<file path="config.mk">
export PLATFORM = asap7
export DESIGN_NAME = baser_257b_lane_scheduler
export DESIGN_NICKNAME = d
export VERILOG_FILES = /design/src/rtl/baser_sched_pkg.sv /design/src/rtl/baser_rr_arbiter.sv /design/src/rtl/baser_257b_lane_scheduler.sv
export SDC_FILE = /design/constraint.sdc
export NUM_CORES = 1
export LEC_CHECK = 0
export ABC_AREA = 1
export ABC_CLOCK_PERIOD_IN_PS = 555
export BUFFER_PORTS_ARGS = -buffer_cell BUFx2_ASAP7_75t_R
export CORE_AREA = 1 1 49.5 49.7
export CORNER = BC
export DETAILED_ROUTE_END_ITERATION = 10
export DIE_AREA = 0 0 50.5 50.7
export MAX_ROUTING_LAYER = M5
export PLACE_DENSITY = 0.49
export SLEW_MARGIN = 20
export SYNTH_ARGS = -nofsm -noshare
export SYNTH_HDL_FRONTEND = slang
export SYNTH_SLANG_ARGS = --single-unit
</file>
<file path="constraint.sdc">
# times in ps, capacitances in fF
create_clock -name clk -period 555 [get_ports clk]
set_input_delay 111 -clock clk [delete_from_list [all_inputs] [get_ports clk]]
set_output_delay 111 -clock clk [all_outputs]
set_load 1 [all_outputs]
</file>
<file path="src/rtl/baser_sched_pkg.sv">
// Shared types and defaults for the 257b lane scheduler.
package baser_sched_pkg;
    typedef enum logic [1:0] {IDLE, ARB, HOLD} sched_state_t;

    localparam int TC_WIDTH_DEF    = 257;
    localparam int SLOT_CYCLES_DEF = 4;
    localparam int CNT_W           = 32;
endpackage

</file>
<file path="src/rtl/baser_rr_arbiter.sv">
// Round-robin arbiter: the first requester after the pointer wins, and the pointer then
// moves to that winner. It resets to the last lane, so lane 0 wins first.
module baser_rr_arbiter #(
    parameter int NUM_LANES = 4
) (
    input  logic                         clk,
    input  logic                         i_rst,
    input  logic [NUM_LANES-1:0]         i_req,
    input  logic                         i_advance,
    output logic [NUM_LANES-1:0]         o_gnt_onehot,
    output logic [$clog2(NUM_LANES)-1:0] o_gnt_idx
);
    localparam int LANE_W = $clog2(NUM_LANES);

    logic [LANE_W-1:0] ptr_q;
    logic [LANE_W-1:0] sel;
    int                idx;

    // Scan from the farthest lane back to the nearest one, so the nearest requester wins.
    always_comb begin
        o_gnt_onehot = '0;
        o_gnt_idx    = '0;
        idx          = 0;
        sel          = '0;
        for (int k = NUM_LANES; k >= 1; k--) begin
            idx = int'(ptr_q) + k;
            if (idx >= NUM_LANES) idx = idx - NUM_LANES;
            sel = LANE_W'(idx);
            if (i_req[sel]) begin
                o_gnt_onehot      = '0;
                o_gnt_onehot[sel] = 1'b1;
                o_gnt_idx         = sel;
            end
        end
    end

    always_ff @(posedge clk) begin
        if (i_rst)          ptr_q <= LANE_W'(NUM_LANES - 1);
        else if (i_advance) ptr_q <= o_gnt_idx;
    end
endmodule

</file>
<file path="src/rtl/baser_257b_lane_scheduler.sv">
// Shares one 257b checker chain between NUM_LANES sources, one block per SLOT_CYCLES clocks.
// Optional per-lane grant counters: define SCHED_LANE_STATS_EN.
module baser_257b_lane_scheduler
    import baser_sched_pkg::*;
#(
    parameter int TC_WIDTH    = TC_WIDTH_DEF,
    parameter int NUM_LANES   = 4,
    parameter int SLOT_CYCLES = SLOT_CYCLES_DEF,
    parameter int LANE_W      = $clog2(NUM_LANES)
) (
    input  logic                          clk,
    input  logic                          i_rst,
    input  logic                          i_enable,
    input  logic [NUM_LANES-1:0]          i_lane_mask,
    input  logic                          i_chk_busy,
    input  logic [NUM_LANES-1:0]          i_req_valid,
    input  logic [NUM_LANES*TC_WIDTH-1:0] i_req_data,
    output logic [NUM_LANES-1:0]          o_req_ready,
    output logic [TC_WIDTH-1:0]           o_xcoded,
    output logic                          o_xcoded_valid,
    output logic [LANE_W-1:0]             o_lane_id,
    output logic [$clog2(SLOT_CYCLES)-1:0] o_slot_phase,
    output logic [CNT_W-1:0]              o_grant_count,
    output logic [CNT_W-1:0]              o_idle_count,
    output logic [NUM_LANES*CNT_W-1:0]    o_lane_grant_count
);
    localparam int PH_W = $clog2(SLOT_CYCLES);

    sched_state_t                      state_q;
    logic [PH_W-1:0]                   phase_q;
    logic [TC_WIDTH-1:0]               xcoded_q;
    logic                              strobe_q;
    logic [LANE_W-1:0]                 lane_q;
    logic [CNT_W-1:0]                  grant_cnt_q;
    logic [CNT_W-1:0]                  idle_cnt_q;

    logic [NUM_LANES-1:0][TC_WIDTH-1:0] lane_data;
    logic [NUM_LANES-1:0]              eligible;
    logic [NUM_LANES-1:0]              arb_req;
    logic [NUM_LANES-1:0]              gnt_onehot;
    logic [LANE_W-1:0]                 gnt_idx;
    logic                              arb_slot;
    logic                              grant;

    assign lane_data = i_req_data;
    assign eligible  = i_req_valid & i_lane_mask;
    // Arbitration happens in ARB, and also in the last slot phase so that slots run back-to-back.
    assign arb_slot  = (state_q == ARB) ||
                       (state_q == HOLD && phase_q == PH_W'(SLOT_CYCLES - 1));
    assign arb_req   = (arb_slot && i_enable && !i_chk_busy && !i_rst) ? eligible : '0;
    assign grant     = |gnt_onehot;

    baser_rr_arbiter #(.NUM_LANES(NUM_LANES)) u_arb (
        .clk          (clk),
        .i_rst        (i_rst),
        .i_req        (arb_req),
        .i_advance    (grant),
        .o_gnt_onehot (gnt_onehot),
        .o_gnt_idx    (gnt_idx)
    );

    always_ff @(posedge clk) begin
        if (i_rst) begin
            state_q     <= IDLE;
            phase_q     <= '0;
            xcoded_q    <= '0;
            strobe_q    <= 1'b0;
            lane_q      <= '0;
            grant_cnt_q <= '0;
            idle_cnt_q  <= '0;
        end else begin
            strobe_q <= 1'b0;
            if (arb_slot && i_enable && eligible == '0 && idle_cnt_q != '1)
                idle_cnt_q <= idle_cnt_q + CNT_W'(1);
            if (grant) begin
                state_q     <= HOLD;
                phase_q     <= '0;
                xcoded_q    <= lane_data[gnt_idx];
                lane_q      <= gnt_idx;
                strobe_q    <= 1'b1;
                grant_cnt_q <= grant_cnt_q + CNT_W'(1);
            end else begin
                case (state_q)
                    IDLE: if (i_enable) state_q <= ARB;
                    ARB:  if (!i_enable) state_q <= IDLE;
                    HOLD: begin
                        if (arb_slot) begin
                            phase_q <= '0;
                            state_q <= i_enable ? ARB : IDLE;
                        end else begin
                            phase_q <= phase_q + PH_W'(1);
                        end
                    end
                    default: state_q <= IDLE;
                endcase
            end
        end
    end

    assign o_req_ready    = gnt_onehot;
    assign o_xcoded       = xcoded_q;
    assign o_xcoded_valid = strobe_q;
    assign o_lane_id      = lane_q;
    assign o_slot_phase   = phase_q;
    assign o_grant_count  = grant_cnt_q;
    assign o_idle_count   = idle_cnt_q;

`ifdef SCHED_LANE_STATS_EN
    logic [NUM_LANES-1:0][CNT_W-1:0] lane_cnt_q;

    always_ff @(posedge clk) begin
        if (i_rst) begin
            lane_cnt_q <= '0;
        end else begin
            for (int n = 0; n < NUM_LANES; n++)
                if (gnt_onehot[n]) lane_cnt_q[n] <= lane_cnt_q[n] + CNT_W'(1);
        end
    end

    assign o_lane_grant_count = lane_cnt_q;
`else
    assign o_lane_grant_count = '0;
`endif
endmodule
</file>
<file path="asap7_excerpts/config.mk">
# Some lines of asap7/config.mk
# A value set with ?= is a default, which the design's own settings replace.
export DONT_USE_CELLS          = *x1p*_ASAP7* *xp*_ASAP7*
export DONT_USE_CELLS          += SDF* ICG*
export IO_PLACER_H             ?= M4
export IO_PLACER_V             ?= M5
export PLACE_DENSITY ?= 0.60
export MIN_ROUTING_LAYER       ?= M2
export MIN_CLK_ROUTING_LAYER   ?= M4
export MAX_ROUTING_LAYER       ?= M7
</file>
<file path="asap7_excerpts/tech.lef">
# Some lines of asap7/lef/asap7_tech_1x_201209.lef
LAYER M2
  TYPE ROUTING ;
  DIRECTION HORIZONTAL ;
  WIDTH 0.018 ;
  PITCH 0.045 0.036 ;
END M2
LAYER M3
  TYPE ROUTING ;
  DIRECTION VERTICAL ;
  PITCH 0.036 ;
  WIDTH 0.018 ;
END M3
LAYER M4
  TYPE ROUTING ;
  DIRECTION HORIZONTAL ;
  PITCH 0.048 ;
  WIDTH 0.024 ;
END M4
LAYER M5
  TYPE ROUTING ;
  DIRECTION VERTICAL ;
  PITCH 0.048 ;
  WIDTH 0.024 ;
END M5
LAYER M6
  TYPE ROUTING ;
  DIRECTION HORIZONTAL ;
  PITCH 0.064 ;
  WIDTH 0.032 ;
END M6
LAYER M7
  TYPE ROUTING ;
  DIRECTION VERTICAL ;
  PITCH 0.064 ;
  WIDTH 0.032 ;
  TYPE ROUTING ;
  DIRECTION VERTICAL ;
END M7
# Some lines of asap7/lef/asap7sc7p5t_28_R_1x_220121a.lef
SITE asap7sc7p5t
  CLASS CORE ;
  SIZE 0.054 BY 0.270 ;
END asap7sc7p5t
</file>
<file path="asap7_excerpts/setRC.tcl">
# Some lines of asap7/setRC.tcl
# Resistance in kohm and capacitance in fF, per um of wire. Final timing uses extracted values instead.
set_layer_rc -layer M2 -resistance 4.62311E-02 -capacitance 1.84542E-01
set_layer_rc -layer M3 -resistance 3.63251E-02 -capacitance 1.53955E-01
set_layer_rc -layer M4 -resistance 2.03083E-02 -capacitance 1.89434E-01
set_layer_rc -layer M5 -resistance 1.93005E-02 -capacitance 1.71593E-01
set_layer_rc -layer M6 -resistance 1.18619E-02 -capacitance 1.76146E-01
set_layer_rc -layer M7 -resistance 1.25311E-02 -capacitance 1.47030E-01
set_wire_rc -signal -resistance 3.23151E-02 -capacitance 1.73323E-01
set_wire_rc -clock -resistance 5.13971E-02 -capacitance 1.44549E-01
</file>
<file path="asap7_excerpts/cells.lib">
/* An excerpt, not the whole library; the values are those that the flow read. Cells: for some kinds
   of gate, the type with the most total area after synthesis of run 1. Some cells of the worst
   setup path after layout of run 1 are included. Delay tables are given for some arcs of that path,
   cut to the rows and columns near its slews and loads. Further tables are examples, with their
   first few index points only. All files have the units and conditions of the first. Other cells,
   attributes and tables are omitted. */
/* asap7/lib/NLDM/asap7sc7p5t_INVBUF_RVT_FF_nldm_220122.lib.gz */
library (asap7sc7p5t_INVBUF_RVT_FF_nldm_211120) {
  delay_model : table_lookup;
  capacitive_load_unit (1,ff);
  leakage_power_unit : "1pW";
  time_unit : "1ps";
  voltage_unit : "1V";
  nom_temperature : 0;
  nom_voltage : 0.77;
  operating_conditions (PVT_0P77V_0C) {
    process : 1;
    temperature : 0;
    voltage : 0.77;
  }
  lu_table_template (delay_template_7x7_x1) {
    variable_1 : input_net_transition;
    variable_2 : total_output_net_capacitance;
  }
  cell (BUFx3_ASAP7_75t_R) {
    area : 0.08748;
    pin (Y) {
      direction : output;
      function : "A";
      timing () {
        related_pin : "A";
        timing_sense : positive_unate;
        timing_type : combinational;
        cell_rise (delay_template_7x7_x1) {
          index_1 ("80, 160");
          index_2 ("5.76, 11.52, 23.04, 46.08");
          values ( \
            "28.8689, 34.2457, 44.549, 64.9698", \
            "35.0564, 40.4207, 50.6544, 71.1613" \
          );
        }
      }
    }
    pin (A) {
      direction : input;
      capacitance : 0.693513;
      rise_capacitance : 0.693366;
      fall_capacitance : 0.693513;
    }
  }
  cell (INVx1_ASAP7_75t_R) {
    area : 0.04374;
    pin (Y) {
      direction : output;
      function : "!A";
      timing () {
        related_pin : "A";
        timing_sense : negative_unate;
        timing_type : combinational;
        cell_rise (delay_template_7x7_x1) {
          index_1 ("40, 80, 160");
          index_2 ("5.76, 11.52, 23.04, 46.08");
          values ( \
            "30.6086, 45.8807, 76.0423, 136.01", \
            "41.2033, 59.6935, 89.9615, 149.886", \
            "55.8996, 80.5968, 117.616, 178.899" \
          );
        }
      }
    }
    pin (A) {
      direction : input;
      capacitance : 0.683716;
      rise_capacitance : 0.683678;
      fall_capacitance : 0.683716;
    }
  }
}
/* asap7/lib/NLDM/asap7sc7p5t_OA_RVT_FF_nldm_211120.lib.gz */
library (asap7sc7p5t_OA_RVT_FF_nldm_211120) {
  lu_table_template (delay_template_7x7_x1) {
    variable_1 : input_net_transition;
    variable_2 : total_output_net_capacitance;
  }
  power_lut_template (power_template_7x7_x1) {
    variable_1 : input_transition_time;
    variable_2 : total_output_net_capacitance;
  }
  cell (OAI21x1_ASAP7_75t_R) {
    area : 0.11664;
    leakage_power () {
      value : 91.5746;
    }
    pin (Y) {
      direction : output;
      function : "(!A1 * !A2) + (!B)";
      timing () {
        related_pin : "A2";
        timing_sense : negative_unate;
        timing_type : combinational;
        cell_rise (delay_template_7x7_x1) {
          index_1 ("20, 40");
          index_2 ("1.44, 2.88, 5.76");
          values ( \
            "12.7978, 16.8088, 24.1873", \
            "15.9262, 20.5735, 28.794" \
          );
        }
      }
      internal_power () {
        related_pin : "B";
        when : "(!A1 * A2)";
        rise_power (power_template_7x7_x1) {
          index_1 ("5, 10, 20");
          index_2 ("0.72, 1.44");
          values ( \
            "0.448331, 0.457", \
            "0.437945, 0.443176", \
            "0.438069, 0.442039" \
          );
        }
      }
    }
    pin (A1) {
      direction : input;
      capacitance : 1.23921;
      rise_capacitance : 1.23921;
      fall_capacitance : 1.22492;
    }
    pin (A2) {
      direction : input;
      capacitance : 1.07892;
      rise_capacitance : 1.07761;
      fall_capacitance : 1.07892;
    }
    pin (B) {
      direction : input;
      capacitance : 1.37889;
      rise_capacitance : 1.37827;
      fall_capacitance : 1.37889;
    }
  }
}
/* asap7/lib/NLDM/asap7sc7p5t_SIMPLE_RVT_FF_nldm_211120.lib.gz */
library (asap7sc7p5t_SIMPLE_RVT_FF_nldm_250407) {
  cell (NAND2x1_ASAP7_75t_R) {
    area : 0.08748;
    cell_leakage_power : 73.0228;
    leakage_power () {
      value : 73.0228;
    }
    pin (Y) {
      direction : output;
      function : "(!A) + (!B)";
    }
    pin (A) {
      direction : input;
      capacitance : 1.07898;
      rise_capacitance : 1.07898;
      fall_capacitance : 1.04531;
    }
    pin (B) {
      direction : input;
      capacitance : 1.08055;
      rise_capacitance : 1.07894;
      fall_capacitance : 1.08055;
    }
  }
}
/* asap7/lib/NLDM/asap7sc7p5t_SEQ_RVT_FF_nldm_220123.lib */
library (asap7sc7p5t_SEQ_RVT_FF_nldm_220123) {
  lu_table_template (delay_template_7x7) {
    variable_1 : input_net_transition;
    variable_2 : total_output_net_capacitance;
  }
  power_lut_template (passive_power_template_7x1) {
    variable_1 : input_transition_time;
  }
  cell (DFFHQNx1_ASAP7_75t_R) {
    area : 0.2916;
    leakage_power () {
      value : 150.698;
    }
    pin (QN) {
      direction : output;
      function : "IQN";
      timing () {
        related_pin : "CLK";
        timing_sense : non_unate;
        timing_type : rising_edge;
        cell_fall (delay_template_7x7) {
          index_1 ("10, 20");
          index_2 ("0.72, 1.44");
          values ( \
            "33.746, 37.3171", \
            "36.461, 40.0331" \
          );
        }
      }
    }
    pin (CLK) {
      direction : input;
      capacitance : 0.52201;
      rise_capacitance : 0.517449;
      fall_capacitance : 0.52201;
      internal_power () {
        when : "(!D * !QN)";
        fall_power (passive_power_template_7x1) {
          index_1 ("5, 10");
          values ( \
            "0.729938, 0.724046" \
          );
        }
      }
    }
    pin (D) {
      direction : input;
      capacitance : 0.62135;
      rise_capacitance : 0.62135;
      fall_capacitance : 0.619256;
    }
    ff (IQN,IQNN) {
      clocked_on : "CLK";
      next_state : "!D";
    }
  }
}
</file>
Use of the excerpt's cells after synthesis of run 1
Cells by type: DFFHQNx1 (count 330, area 96.228 µm²); OAI21x1 (count 802, area 93.545 µm²); NAND2x1 (count 633, area 55.375 µm²); INVx1 (count 358, area 15.659 µm²); BUFx3 (count 28, area 2.449 µm²); other types (25) (count 1761, area 180.675 µm²); total (count 3912, area 443.932 µm²).

Worst setup path after layout of run 1, arc by arc
Extracted parasitics: loads include the wires, and delays are computed at the effective capacitance, not at the whole load.

Path type: flip-flop to output port. Launch clock arrival: 71.7 ps.

Arcs: DFFHQNx1 (pins CLK to QN, edge in and out rise to fall, wire delay to the input 0.0 ps, input transition 13.2 ps, fanout 1, load 0.83 fF, cell delay 35.1 ps); BUFx3 (pins A to Y, edge in and out fall to fall, wire delay to the input 0.1 ps, input transition 13.3 ps, fanout 19, load 23.89 fF, cell delay 27.9 ps); INVx1 (pins A to Y, edge in and out fall to rise, wire delay to the input 9.7 ps, input transition 55.8 ps, fanout 10, load 14.29 fF, cell delay 57.9 ps); BUFx3 (pins A to Y, edge in and out rise to rise, wire delay to the input 1.8 ps, input transition 95.0 ps, fanout 12, load 13.79 fF, cell delay 35.9 ps); NOR3x1 (pins B to Y, edge in and out rise to fall, wire delay to the input 3.4 ps, input transition 35.4 ps, fanout 2, load 2.29 fF, cell delay 20.4 ps); OAI21x1 (pins A2 to Y, edge in and out fall to rise, wire delay to the input 0.1 ps, input transition 24.8 ps, fanout 2, load 2.83 fF, cell delay 17.5 ps); NAND2x1 (pins A to Y, edge in and out rise to fall, wire delay to the input 0.4 ps, input transition 30.3 ps, fanout 1, load 1.47 fF, cell delay 10.5 ps); NAND2x1 (pins B to Y, edge in and out fall to rise, wire delay to the input 0.2 ps, input transition 12.5 ps, fanout 2, load 2.79 fF, cell delay 14.4 ps); NAND2x1 (pins B to Y, edge in and out rise to fall, wire delay to the input 0.1 ps, input transition 23.1 ps, fanout 1, load 0.76 fF, cell delay 7.9 ps); AO32x1 (pins A2 to Y, edge in and out fall to fall, wire delay to the input 0.1 ps, input transition 17.7 ps, fanout 1, load 0.79 fF, cell delay 23.4 ps); AO21x1 (pins A1 to Y, edge in and out fall to fall, wire delay to the input 0.1 ps, input transition 9.3 ps, fanout 1, load 1.21 fF, cell delay 16.9 ps); BUFx2 (pins A to Y, edge in and out fall to fall, wire delay to the input 0.2 ps, input transition 10.2 ps, fanout 1, load 2.21 fF, cell delay 16.1 ps).

Data arrival time: 372.1 ps. Data required time: 444.0 ps. Setup slack: 71.9 ps.

==> reports/metrics.csv, run 1 <==
stage,metric,value,unit
setup_path,Max stage delay on crit path,58,ps
setup_path,CP max FO,19,
setup_path,reg2reg path depth,12,
min_path,HP Class,reg2reg,
floorplan,IO Count,1498,
flow_run,number of max-cap violations,0,
setup_path,worst setup path class,reg2out,
final_layout,ANT cells,0,
place,placed cell area,544.1,um^2
global_routing,first-pass GRT wire length,29750,um
timing,RSZ-0062 raised after global routing,no,
global_routing,Overflow after GRT,0,
cts,Post-CTS Setup Inserts,0,
setup_path,Worst Path Buf+Inv,4,
timing,Final WS setup,71.86,ps
yosys,mean area per synthesized cell,0.1135,um^2
setup_path,r2r endpoint,o_xcoded[13]$_SDFFE_PP0P_,
floorplan,Initial Utilization,18.86,%
route,wire length on M4,3623,um
final_layout,share of cells above drive strength 1,36.65,%
yosys,Yosys top cell area share,21.68,%
yosys,post-synthesis register bit count,330,
setup_path,Crit path top cell by count,NAND2x1,
yosys,Yosys warning total,1,
timing,final hold vios,0,
run_status,outcome,"complete, but fails checks",
setup_path,RR Startpoint,u_arb.ptr_q[1]$_SDFFE_PP1P_,
route,1st-pass router iterations,7,
cts,clk sinks,330,
global_routing,grt M2 use,22.36,%
route,drt via density,7.463,
final_layout,Layout Nets,6163,
final_layout,"commonest cells after routing, fill and taps aside","BUFx2, OAI21x1, NAND2x1",
route,wire length on M2,8610,um
place,Placed Cells incl. Taps,5546,
final_layout,Final Non-Filler Cells,5591,
global_routing,vias in the first global route,37830,
pwr,maximum VDD drop,4738,uV
yosys,register area share after synthesis,21.68,%
timing,min cycle time layout,483.1,ps
global_routing,Total GRT Usage,13.17,%
cts,H-tree depth,1,
yosys,Synth Cell Area,443.9,um^2
setup_path,Critical Path Start,u_arb.ptr_q[0]$_SDFFE_PP1P_,
final_layout,"commonest non-fill, non-tap cell in the layout",BUFx2,
final_layout,Final Cell Area,557.8,um^2
pwr,Power Dens Cells,15240,nW/um^2
timing,Final period util,87.05,%
cts,Clock Latency Late Sink,79,ps
yosys,Synth area leader,DFFHQNx1,
route,wire per inst,4.075,um
setup_path,"slowest stage cell, crit path",INVx1,
timing,Fmax,2070,MHz
place,placed wire-length estimate,19160,um
route,Initial DRC Count,456,
route,DRC Markers,2,
route,wire length on M3,8816,um
timing,Post-Route Skew,13.44,ps
setup_path,crit path capture,o_req_ready[1],
floorplan,die width,50.50,um
floorplan,Die Span Y,50.70,um
floorplan,DIE AREA,2560,um^2
run_status,failing checks,DRC,
cts,clock transition at the registers of the reported paths,14,ps
yosys,Yosys cell types,30,
timing,Worst-Margin Slew,243.1,ps
cts,root buffer cell,BUFx16f,
setup_path,Startpoint Class,flop,
setup_path,Critical Path AT,372,ps
global_routing,routing usage on M4,7.285,%
cts,cts hold-fix bufs,0,
setup_path,Worst path depth,11,
route,DRT antenna net count,0,
setup_path,flop-to-flop setup slack,78,ps
timing,final slew viol count,0,
pwr,total power,8.502,mW
place,port bufs,1369,
final_layout,Final Util,23.69,%
final_layout,Syn-to-layout area delta,25.64,%
floorplan,core box area,2354,um^2
cts,CTS tree,done,
global_routing,pin count of the biggest net entering global routing,74,
setup_path,crit path cell chain,BUFx3 -> INVx1 -> BUFx3 -> NOR3x1 -> OAI21x1 -> NAND2x1 -> NAND2x1 -> NAND2x1 -> AO32x1 -> AO21x1 -> BUFx2,
pwr,LEAKAGE,378.1,nW
timing,setup TNS,0,ps
cts,CTS resizes,0,
yosys,Cells after Synth,3912,
yosys,ranking of synthesized cells by area,"DFFHQNx1, OAI21x1, NAND2x1, NAND3x1, AOI21x1",
global_routing,GR Util M3,16.77,%
timing,Relative slew margins,24.04,%
global_routing,most crowded layer after global routing,M2,
floorplan,FP Rows,180,
route,DRT Wirelength,22780,um
setup_path,required time worst endpoint,444,ps
place,worst slack at placement,47.15,ps
setup_path,CP Capture Type,output port,
route,vias,41730,
yosys,ys flop type,DFFHQNx1,
timing,Hold Slack,40.59,ps
cts,clk buf depth,3,
place,routability cong.,0.6898,
yosys,Post-synth ARST share,0,%
cts,Num CTS Buffers,23,
setup_path,"CP delay by family, top",buffers and inverters,
timing,final setup vio count,0,
[synth_stat cells, types with 13 or more instances]
master / n
OAI21x1: 802
NAND2x1: 633
BUFx2: 413
INVx1: 358
DFFHQNx1: 330
AOI21x1: 319
AO21x1: 283
NAND3x1: 265
OR2x2: 260
NOR2x1: 73
AND3x1: 37
BUFx3: 28
XOR2x2: 24
BUFx4f: 17
OA21x2: 15
AND2x2: 13
[flip-flops by register name, summed over array words and instances, names as in the netlist]
name and flops:
o_xcoded_valid 1, o_lane_id 2, o_slot_phase 2, o_grant_count 32, u_arb.ptr_q 2, o_xcoded 257, state_q 2, o_idle_count 32
[worst min path at each step]
stage,startpoint,to,slack [ps],depth (start not counted)
after floorplan,o_idle_count[20]$_SDFFE_PP0P_,o_idle_count[20]$_SDFFE_PP0P_,38,1
after global placement,o_idle_count[20]$_SDFFE_PP0P_,o_idle_count[20]$_SDFFE_PP0P_,40,1
after detailed placement,o_idle_count[14]$_SDFFE_PP0P_,o_idle_count[14]$_SDFFE_PP0P_,40,1
after CTS,i_enable,state_q[0]$_SDFFE_PP0P_,19,2
after global routing,i_enable,state_q[0]$_SDFFE_PP0P_,39,2
final,o_idle_count[20]$_SDFFE_PP0P_,o_idle_count[20]$_SDFFE_PP0P_,41,1
[routing by layer]
layer | vias to the layer above | part of all wire (%)
M1 | 15010 | -
M2 | 22570 | 38
M3 | 3204 | 39
M4 | 947 | 16
M5 | 0 | 7.6
M6 | 0 | 0
M7 | - | 0
[cells by family (layout without fill, tap and decap cells)]
kind of cell / after synthesis / count (layout) / share of synthesized area, %
compound gates: 1422 / 1422 / 35.49
xor+xnor: 24 / 24 / 0.8671
buf+inv: 822 / 1923 / 11.48
flops: 330 / 330 / 21.68
other cells: 1 / 128 / 0.009853
simple gates: 1313 / 1313 / 30.48
[area by class of cell]
type                       instances  area [um^2]
timing repair buffer            1523        117.4
tap                              451        13.15
inverter                         358        15.69
clock inverter                     7       0.6853
clock buffer                      35        12.04
multi-input combinational       2759        297.0
tie                              128        5.599
fill                           10750         1796
sequential                       330        96.23
[report_power, final]
group | leakage [nW] | switching [mW] | internal [mW]
Combinational | 311 | 3.79 | 2.13
Sequential | 53.9 | 0.0798 | 1.45
Clock | 12.8 | 0.398 | 0.659
Note: power is estimated with default switching activity, not from simulation.
==> inputs of run 2 (changes only) <==
--- a/config.mk
+++ b/config.mk
@@ -14,6 +14,7 @@
 export DIE_AREA = 0 0 50.5 50.7
 export MAX_ROUTING_LAYER = M5
 export PLACE_DENSITY = 0.49
+export RECOVER_POWER = 50
 export SLEW_MARGIN = 20
 export SYNTH_ARGS = -nofsm -noshare
 export SYNTH_HDL_FRONTEND = slang
==> reports/metrics.csv, run 2 (synthesis results as in run 1) <==
stage,metric,value,unit
run_status,outcome,"complete, but fails checks",
run_status,failing checks,DRC,
global_routing,Overflow after GRT,0,
floorplan,IO Count,1498,
cts,CTS resizes,0,
cts,Num CTS Buffers,23,
route,wire per inst,4.075,um
setup_path,CP max FO,19,
timing,min cycle time layout,483.8,ps
timing,Hold Slack,40.57,ps
final_layout,ANT cells,0,
place,port bufs,1369,
final_layout,number of flip-flops in the largest register,257,
setup_path,required time worst endpoint,444,ps
global_routing,Total GRT Usage,13.17,%
route,1st-pass router iterations,8,
timing,Worst-Margin Slew,234.0,ps
global_routing,vias in the first global route,37830,
cts,CTS tree,done,
route,Initial DRC Count,470,
final_layout,"commonest non-fill, non-tap cell in the layout",BUFx2,
cts,cts hold-fix bufs,0,
route,drt via density,7.464,
floorplan,DIE AREA,2560,um^2
place,routability cong.,0.6898,
setup_path,CP Capture Type,output port,
cts,Post-CTS Setup Inserts,0,
route,DRT Wirelength,22790,um
timing,final slew viol count,0,
final_layout,Final Util,23.69,%
timing,RSZ-0062 raised after global routing,no,
timing,Fmax,2067,MHz
final_layout,Layout Nets,6163,
pwr,LEAKAGE,378.0,nW
final_layout,Syn-to-layout area delta,25.64,%
cts,H-tree depth,1,
timing,Relative slew margins,26.89,%
global_routing,pin count of the biggest net entering global routing,74,
timing,final hold vios,0,
cts,clk buf depth,3,
floorplan,Initial Utilization,18.86,%
final_layout,"commonest cells after routing, fill and taps aside","BUFx2, OAI21x1, NAND2x1",
route,DRT antenna net count,0,
cts,root buffer cell,BUFx16f,
setup_path,worst setup path class,reg2out,
place,placed wire-length estimate,19160,um
cts,clock transition at the registers of the reported paths,14,ps
timing,Post-Route Skew,13.42,ps
route,DRC Markers,2,
min_path,HP Class,reg2reg,
setup_path,Startpoint Class,flop,
place,Placed Cells incl. Taps,5546,
pwr,Power Dens Cells,15240,nW/um^2
timing,Final period util,87.17,%
timing,setup TNS,0,ps
floorplan,FP Rows,180,
floorplan,core box area,2354,um^2
cts,Clock Latency Late Sink,79,ps
pwr,maximum VDD drop,4748,uV
final_layout,share of cells above drive strength 1,36.65,%
cts,clk sinks,330,
timing,final setup vio count,0,
floorplan,die width,50.50,um
final_layout,Final Non-Filler Cells,5591,
floorplan,Die Span Y,50.70,um
global_routing,first-pass GRT wire length,29750,um
setup_path,Critical Path AT,373,ps
flow_run,number of max-cap violations,0,
route,vias,41730,
## run 2: cell type report
type | instances | area [um^2]
tie cells | 128 | 5.599
fillers | 10750 | 1796
flip-flops and latches | 330 | 96.23
repair buffers | 1523 | 117.4
multi-input cells | 2759 | 297.0
well taps | 451 | 13.15
clock inverters | 7 | 0.6853
clock buffers | 35 | 12.04
inverters | 358 | 15.69
## run 2: worst paths after layout
kind / from / depth (start not counted) / endpoint / slack, ps
worst max-delay path: u_arb.ptr_q[0]$_SDFFE_PP1P_ / 11 / o_req_ready[1] / 71
worst min register to register: o_idle_count[20]$_SDFFE_PP0P_ / 1 / o_idle_count[20]$_SDFFE_PP0P_ / 41
worst max register to register: u_arb.ptr_q[1]$_SDFFE_PP1P_ / 12 / o_xcoded[13]$_SDFFE_PP0P_ / 81
worst min-delay path: o_idle_count[20]$_SDFFE_PP0P_ / 1 / o_idle_count[20]$_SDFFE_PP0P_ / 41
## run 2: metrics by stage
stage | total power [mW] | cell area, um^2 | worst slack [ps]
floorplan | 6.061 | 449.5 | 133.1
global placement | 7.468 | 544.1 | 49.52
detailed placement | 7.477 | 544.1 | 47.15
CTS | 8.537 | 556.8 | 52.28
global route | 8.845 | 557.7 | 57.17
finish | 8.502 | 557.7 | 71.18
## run 2: worst max-delay path: stages (launching register included)
cell	delay [ps]
DFFHQNx1	35
BUFx3	28
INVx1	58
BUFx3	36
NOR3x1	20
OAI21x1	17
NAND2x1	11
NAND2x1	14
NAND2x1	8
AO32x1	23
AO21x1	17
BUFx2	16
## run 2: power by group
group / internal (mW) / switching (mW) / leakage, nW
Clock: 0.659 / 0.398 / 12.8
Combinational: 2.13 / 3.79 / 311
Sequential: 1.45 / 0.0798 / 53.9
## run 2: routing by layer
layer	routed length, um	vias up	global-route usage [%]
M7	0	-	-
M3	8837	3188	16.77
M5	1723	0	4.048
M2	8606	22590	22.36
M1	-	15010	-
M6	0	0	-
M4	3618	942	7.285
